## src/rtl/l2_pkg.sv

```systemverilog
// Shared definitions for the L2 tree pseudo-LRU engine: default geometry, tree
// types and the tree touch function used by l2_tree_plru.
package l2_pkg;

  // Default associativity and derived widths
  localparam int unsigned PLRU_DEF_WAYS  = 8;
  localparam int unsigned PLRU_DEF_WAY_W = $clog2(PLRU_DEF_WAYS);
  localparam int unsigned PLRU_DEF_NODES = PLRU_DEF_WAYS - 1;

  // Widest supported geometry (32 ways). The wide tree keeps one spare bit so a
  // caller of any associativity always has at least one unused upper bit.
  localparam int unsigned PLRU_MAX_WAY_W = 5;
  localparam int unsigned PLRU_WIDE_BITS = 32;

  typedef logic [PLRU_DEF_WAYS-2:0]  plru_tree_t;
  typedef logic [PLRU_WIDE_BITS-1:0] plru_tree_wide_t;
  typedef logic [PLRU_MAX_WAY_W-1:0] plru_way_wide_t;

  // Walk the heap-ordered path to 'way' (MSB selects at the root) and point
  // every node on it away from 'way'. Nodes off the path are untouched.
  function automatic plru_tree_wide_t plru_touch(plru_tree_wide_t tree, plru_way_wide_t way,
                                                 int unsigned way_w);
    plru_tree_wide_t t;
    int              node;
    logic            b;
    t    = tree;
    node = 0;
    for (int l = PLRU_MAX_WAY_W - 1; l >= 0; l--) begin
      if (l < int'(way_w)) begin
        b = way[l];
        for (int n = 0; n < PLRU_WIDE_BITS; n++) begin
          if (n == node) t[n] = ~b;
        end
        node = 2 * node + 1 + int'(b);
      end
    end
    return t;
  endfunction

endpackage

```

## src/rtl/l2_tree_plru_if.sv

```systemverilog
// Controller-side bus of the L2 tree PLRU engine. way_disable exists only when
// L2_PLRU_WAY_DISABLE_EN is defined.
interface l2_tree_plru_if #(
  parameter int unsigned NUM_WAYS = 8,
  parameter int unsigned S_INDEX  = 4
);
  localparam int unsigned WAY_W = $clog2(NUM_WAYS);

  logic                touch_valid;
  logic [S_INDEX-1:0]  touch_set;
  logic [WAY_W-1:0]    touch_way;
  logic                victim_req;
  logic [S_INDEX-1:0]  victim_set;
  logic [NUM_WAYS-1:0] valid_mask;
  logic                victim_valid;
  logic [WAY_W-1:0]    victim_way;
`ifdef L2_PLRU_WAY_DISABLE_EN
  logic [NUM_WAYS-1:0] way_disable;
`endif

  modport master (
    output touch_valid, touch_set, touch_way, victim_req, victim_set, valid_mask,
`ifdef L2_PLRU_WAY_DISABLE_EN
    output way_disable,
`endif
    input  victim_valid, victim_way
  );

  modport slave (
    input  touch_valid, touch_set, touch_way, victim_req, victim_set, valid_mask,
`ifdef L2_PLRU_WAY_DISABLE_EN
    input  way_disable,
`endif
    output victim_valid, victim_way
  );

endinterface

```

## src/rtl/l2_plru_victim_sel.sv

```systemverilog
// Combinational victim picker for one PLRU tree: lowest invalid way first,
// otherwise a root-to-leaf walk. With L2_PLRU_WAY_DISABLE_EN the walk and the
// invalid search skip disabled ways (an all-disabled mask is ignored).
module l2_plru_victim_sel #(
  parameter  int unsigned NUM_WAYS = 8,
  localparam int unsigned WAY_W    = $clog2(NUM_WAYS)
) (
  input  logic [NUM_WAYS-2:0] tree_i,
  input  logic [NUM_WAYS-1:0] valid_mask_i,
`ifdef L2_PLRU_WAY_DISABLE_EN
  input  logic [NUM_WAYS-1:0] way_disable_i,
`endif
  output logic [WAY_W-1:0]    way_o
);

  // Invalid-first search, then tree walk steering around disabled subtrees
  always_comb begin
    logic [NUM_WAYS-1:0] dis;
    logic [NUM_WAYS-1:0] invalid;
    logic                found;
    logic                go_right;
    logic                node_bit;
    logic                left_dis;
    logic                right_dis;
    int                  node;
    int                  prefix;

    dis       = '0;
`ifdef L2_PLRU_WAY_DISABLE_EN
    if (!(&way_disable_i)) dis = way_disable_i;
`endif
    invalid   = ~valid_mask_i & ~dis;
    found     = 1'b0;
    go_right  = 1'b0;
    node_bit  = 1'b0;
    left_dis  = 1'b0;
    right_dis = 1'b0;
    node      = 0;
    prefix    = 0;
    way_o     = '0;

    for (int w = 0; w < NUM_WAYS; w++) begin
      if (!found && invalid[w]) begin
        found = 1'b1;
        way_o = WAY_W'(w);
      end
    end

    if (!found) begin
      for (int d = 0; d < WAY_W; d++) begin
        // A child subtree is "dead" only if every way under it is disabled
        left_dis  = 1'b1;
        right_dis = 1'b1;
        for (int w = 0; w < NUM_WAYS; w++) begin
          if ((w >> (WAY_W - 1 - d)) == 2 * prefix)     left_dis  = left_dis & dis[w];
          if ((w >> (WAY_W - 1 - d)) == 2 * prefix + 1) right_dis = right_dis & dis[w];
        end
        for (int n = 0; n < NUM_WAYS - 1; n++) begin
          if (n == node) node_bit = tree_i[n];
        end
        go_right = node_bit;
        if (go_right && right_dis)       go_right = 1'b0;
        else if (!go_right && left_dis)  go_right = 1'b1;
        prefix = 2 * prefix + int'(go_right);
        node   = 2 * node + 1 + int'(go_right);
      end
      way_o = WAY_W'(prefix);
    end
  end

endmodule

```

## src/rtl/l2_tree_plru.sv

```systemverilog
// L2 tree pseudo-LRU engine: one (NUM_WAYS-1)-bit tree per set, updated on
// every touch, with a registered victim one cycle after each request.
// Optional feature: L2_PLRU_WAY_DISABLE_EN adds a per-way replacement disable.
module l2_tree_plru
  import l2_pkg::*;
#(
  parameter int unsigned NUM_WAYS = PLRU_DEF_WAYS,
  parameter int unsigned S_INDEX  = 4
) (
  input logic           clk,
  input logic           rst,
  l2_tree_plru_if.slave bus
);

  localparam int unsigned WAY_W    = $clog2(NUM_WAYS);
  localparam int unsigned NUM_SETS = 2 ** S_INDEX;
  localparam int unsigned NODES    = NUM_WAYS - 1;

  logic [NODES-1:0] tree_q [NUM_SETS];
  logic [NODES-1:0] tree_d [NUM_SETS];
  plru_tree_wide_t  touch_wide;
  logic             unused_touch_hi;
  logic [WAY_W-1:0] sel_way;
  logic             victim_valid_q, victim_valid_d;
  logic [WAY_W-1:0] victim_way_q, victim_way_d;

  // Tree next state: only the touched set changes
  always_comb begin
    tree_d     = tree_q;
    touch_wide = plru_touch(plru_tree_wide_t'(tree_q[bus.touch_set]),
                            plru_way_wide_t'(bus.touch_way), WAY_W);
    if (bus.touch_valid) tree_d[bus.touch_set] = touch_wide[NODES-1:0];
  end

  assign unused_touch_hi = ^touch_wide[PLRU_WIDE_BITS-1:NODES];

  // Victim is taken from the pre-touch tree; no same-cycle bypass
  l2_plru_victim_sel #(
    .NUM_WAYS (NUM_WAYS)
  ) u_victim_sel (
    .tree_i        (tree_q[bus.victim_set]),
    .valid_mask_i  (bus.valid_mask),
`ifdef L2_PLRU_WAY_DISABLE_EN
    .way_disable_i (bus.way_disable),
`endif
    .way_o         (sel_way)
  );

  // Victim output next state: pulse valid, hold way until the next request
  always_comb begin
    victim_valid_d = bus.victim_req;
    victim_way_d   = victim_way_q;
    if (bus.victim_req) victim_way_d = sel_way;
  end

  // State registers
  always_ff @(posedge clk or posedge rst) begin
    if (rst) begin
      for (int i = 0; i < NUM_SETS; i++) tree_q[i] <= '0;
      victim_valid_q <= 1'b0;
      victim_way_q   <= '0;
    end else begin
      tree_q         <= tree_d;
      victim_valid_q <= victim_valid_d;
      victim_way_q   <= victim_way_d;
    end
  end

  assign bus.victim_valid = victim_valid_q;
  assign bus.victim_way   = victim_way_q;

endmodule

```

## src/flat_wrapper.sv

```systemverilog
// flat-port wrapper written by rule: the top's interface ports become plain ports
module l2_tree_plru_flat import l2_pkg::*;
#(
  parameter int unsigned NUM_WAYS = PLRU_DEF_WAYS,
  parameter int unsigned S_INDEX  = 4
)
  (clk, rst, bus_touch_valid, bus_touch_set, bus_touch_way, bus_victim_req, bus_victim_set, bus_valid_mask, bus_victim_valid, bus_victim_way);
  l2_tree_plru_if #(.NUM_WAYS(NUM_WAYS), .S_INDEX(S_INDEX)) bus_i ();
  input logic clk;
  input logic rst;
  input wire logic [$bits(bus_i.touch_valid)-1:0] bus_touch_valid;
  input wire logic [$bits(bus_i.touch_set)-1:0] bus_touch_set;
  input wire logic [$bits(bus_i.touch_way)-1:0] bus_touch_way;
  input wire logic [$bits(bus_i.victim_req)-1:0] bus_victim_req;
  input wire logic [$bits(bus_i.victim_set)-1:0] bus_victim_set;
  input wire logic [$bits(bus_i.valid_mask)-1:0] bus_valid_mask;
  output wire logic [$bits(bus_i.victim_valid)-1:0] bus_victim_valid;
  output wire logic [$bits(bus_i.victim_way)-1:0] bus_victim_way;
  assign bus_i.touch_valid = bus_touch_valid;
  assign bus_i.touch_set = bus_touch_set;
  assign bus_i.touch_way = bus_touch_way;
  assign bus_i.victim_req = bus_victim_req;
  assign bus_i.victim_set = bus_victim_set;
  assign bus_i.valid_mask = bus_valid_mask;
  assign bus_victim_valid = bus_i.victim_valid;
  assign bus_victim_way = bus_i.victim_way;
  l2_tree_plru #(.NUM_WAYS(NUM_WAYS), .S_INDEX(S_INDEX)) u_core (.clk(clk), .rst(rst), .bus(bus_i));
endmodule
```

## config.mk

```make
export PLATFORM = ihp-sg13g2
export DESIGN_NAME = l2_tree_plru_flat
export DESIGN_NICKNAME = d
export VERILOG_FILES = /design/src/rtl/l2_pkg.sv /design/src/rtl/l2_tree_plru_if.sv /design/src/rtl/l2_plru_victim_sel.sv /design/src/rtl/l2_tree_plru.sv /design/src/flat_wrapper.sv
export SDC_FILE = /design/constraint.sdc
export NUM_CORES = 1
export LEC_CHECK = 0
export BUFFER_PORTS_ARGS = -buffer_cell sg13g2_buf_2
export CORE_ASPECT_RATIO = 2
export CORE_UTILIZATION = 62
export DETAILED_ROUTE_END_ITERATION = 16
export PLACE_DENSITY_LB_ADDON = 0.1
export SLEW_MARGIN = 10
export SYNTH_ARGS = -nofsm -noshare
export SYNTH_HDL_FRONTEND = slang
export SYNTH_SLANG_ARGS = --single-unit
```

## constraint.sdc

```tcl
create_clock -name clk -period 2.9 [get_ports clk]
set_input_delay 0.435 -clock clk [delete_from_list [all_inputs] [get_ports clk]]
set_output_delay 0.435 -clock clk [all_outputs]
set_load 0.03 [all_outputs]
```

==> summary.md <==
* 543 — post-synthesis cell count
* 17 — maximum number of pins on one net before global-route repair
* 49 — TritonCTS buffer count
* 132.8 um — width of the die
* in2reg — classification of the worst setup path
* 7.482 — ratio of routed vias to standard cells
* 4968 — via count of the first global-routing pass
* 5413 uV — Max rail drop VDD
* 0 — Detail Route Antenna Nets
* 3 — deepest clock path buffer count
* 22.53% — fraction of final layout cells with drive strength greater than 1
* 552.7 MHz — Peak Freq
* 0 — Maximum Capacitance Violations
* 0.005771 ns — final clock skew
* 451.0 nW — total leakage power
* 47.89% — sequential fraction of the synthesis area
* 230.6 um — Chip Height
* 51 — Row Count
* 0.01337 sq mm — final design instance area without fill
* 26 — Port Buffer Count
* 1 — Synth Warn #
* flip-flop — category of the worst setup path capture point
* 2.04 ns — Worst Path Arrival
* 63.17% — initial standard-cell utilization of the core
* 21.85 sq um — syn_area_per_cell
* 12.68% — area growth from synthesis to final layout
* 71.18% — final core utilization
* 0.03064 sq mm — area enclosed by the die boundary
* 0 — final setup violation count
* 345 — number of violations reported at the end of detailed-routing iteration 0
* 0.3863 ns — worst-margin pin slew
* 0 — number of hold-repair buffers added at the cts stage
* 27 — post-synthesis cell type count
* 36150 um — wire length of the first global-routing pass
* 23180 um — wire length reported by the detailed router
* sg13g2_buf_8 — clock tree root buffer cell
* 3.13 ns — Crit path required time
* 0 — DRC violation count after routing
* sg13g2_dfrbpq_1 — cell type with the largest total area after synthesis
* 0.01878 sq mm — core area
* 0.01180 sq mm — Placed Instance Area
* 0 — post-CTS sizing
* 0.4788 — global placement routability congestion
* 0.01187 sq mm — post-synthesis cell area
* sg13g2_nor2_1 — leading cell type in the layout, fill and taps excluded
* 0.02 ns — Clk pin slew, worst setup/hold paths
* in2reg — worst min-delay path category
* 0 — grt ovf
* 62.39% — share of the clock period used by the worst path after layout
* 789 — layout filler cell count
* 0 ns — setup TNS
* 116 — sinks on the clock net
* fanout limit — failing checks
* 27 — number of top-level pins
* 8 — maximum net fanout on the critical path
* 0 — number of well-tap cells placed
* 35.28 um — average wire per standard cell
* 1.809 ns — post-route minimum period
* 4916 — routed via count
* 670 — nets
* 0 — final-report hold violation count
* sg13g2_dfrbpq_1, sg13g2_mux4_1, sg13g2_nor2_1 — most area-consuming cells after synthesis
* 1.51 ns — reg2reg setup slack
* 5 — CTS H-Tree Depth
* finished, violations left — status
* 452.5 mW/mm^2 — cell area power density
* 10.81% — GR Util All Layers
* 0.005327 sq mm — area used by multi-input combinational logic
* 4 — total iterations of the first detailed-routing run
* 0 — antenna violations before repair
* 0.005683 sq mm — register area
* input pin — startpoint type of the worst setup path
* false — setup repair after global routing missed its margin
* 17110 um — HPWL Detailed
* 0.37 ns — Clock Latency Late Sink
* 566 — net count of the mapped netlist
* 84.59% — headroom to the max-slew limit
* 1 — max-fanout violation count
* 47.89% — share of Yosys cell area claimed by the top area cell type
* 0 — total count of max-transition violations in the final report
* built — clock tree from TritonCTS
* sg13g2_nor2_1, sg13g2_dfrbpq_1, sg13g2_buf_1 — commonest non-fill, non-tap cells in the layout
* 0 — number of buffers added for setup after CTS
* 0 — Ant. Diodes
* 116 — flop and latch count out of synthesis
power by group:
part / switching (mW) / total, mW / internal [mW]
clock network: 0.643 / 2.29 / 1.64
logic: 0.405 / 0.829 / 0.423
registers: 0.238 / 2.93 / 2.70
synth_stat cells:
master / number
sg13g2_a21oi_2: 55
sg13g2_buf_4: 9
sg13g2_nand2_1: 11
sg13g2_nor3_2: 4
sg13g2_nand3_1: 12
sg13g2_a221oi_1: 1
sg13g2_nand3b_1: 2
sg13g2_nor2_1: 121
sg13g2_nand2_2: 1
sg13g2_nand2b_2: 1
sg13g2_nor2b_1: 6
sg13g2_and2_1: 2
sg13g2_dfrbpq_1: 116
sg13g2_buf_1: 2
sg13g2_o21ai_1: 5
sg13g2_buf_16: 5
sg13g2_buf_2: 16
sg13g2_nand2b_1: 5
sg13g2_mux4_1: 60
sg13g2_nor2_2: 12
sg13g2_a22oi_1: 6
sg13g2_mux2_1: 3
sg13g2_a21oi_1: 64
sg13g2_nand4_1: 3
sg13g2_inv_1: 6
sg13g2_or2_1: 2
sg13g2_buf_8: 13
per-stage QoR:
stage                     setup WS, ns  power (mW)  hold slack (ns)  std cells
final                            1.091       6.049           0.1887        657
after global placement          0.8377       3.721           0.2812        596
after global routing             1.064       6.265           0.1634        657
after detailed placement        0.7787       3.751           0.2821        596
after CTS                        1.112       6.045           0.1671        657
after floorplan                 0.2684       3.561           0.2810        543
sequential cells by signal, indices dropped and copies added (netlist names):
signal / cells
u_core.bus.victim_way: 3
u_core.bus.victim_valid: 1
u_core.tree_q: 112
area by class of cell:
class / instances / area share [%]
clock buffer: 49 / 11.25
timing repair buffer: 98 / 5.672
sequential: 116 / 42.50
clock inverter: 12 / 0.4885
inverter: 6 / 0.2443
multi-input combinational: 376 / 39.84
critical path, cell delays in order:
cell and delay [ns]:
sg13g2_buf_2 0.15, sg13g2_buf_1 0.30, sg13g2_mux4_1 0.31, sg13g2_mux4_1 0.20, sg13g2_nand2b_1 0.04, sg13g2_and2_1 0.15
sg13g2_buf_1 0.14, sg13g2_buf_1 0.19, sg13g2_a21oi_1 0.12
final timing paths:
path / start / endpoint / depth (start not counted)
max: bus_touch_set[1] / u_core.tree_q[65] / 9
max in group asynchronous: rst / u_core.tree_q[25] / 5
max reg2reg: u_core.tree_q[2] / u_core.tree_q[65] / 7
min: bus_victim_req / u_core.bus.victim_valid / 1
min in group asynchronous: rst / u_core.tree_q[100] / 2
min reg2reg: u_core.bus.victim_way[2] / u_core.bus.victim_way[2] / 2
routing by layer:
metal	up-vias	global-route usage, %	wire (um)
Metal5	-	0	14
Metal4	2	0.08927	950
Metal3	141	14.78	9071
Metal2	2420	30.06	13150
Metal1	2353	-	-
cell families (layout without fill, tap and decap cells):
family          Yosys count  after routing  share of synthesized area (%)
simple gates            182            182                          12.49
compound gates          131            131                          12.67
flops                   116            116                          47.89
mux                      63             63                          19.73
buf+inv                  51            165                          7.217
No activity file was read; power rests on OpenSTA's default activity.
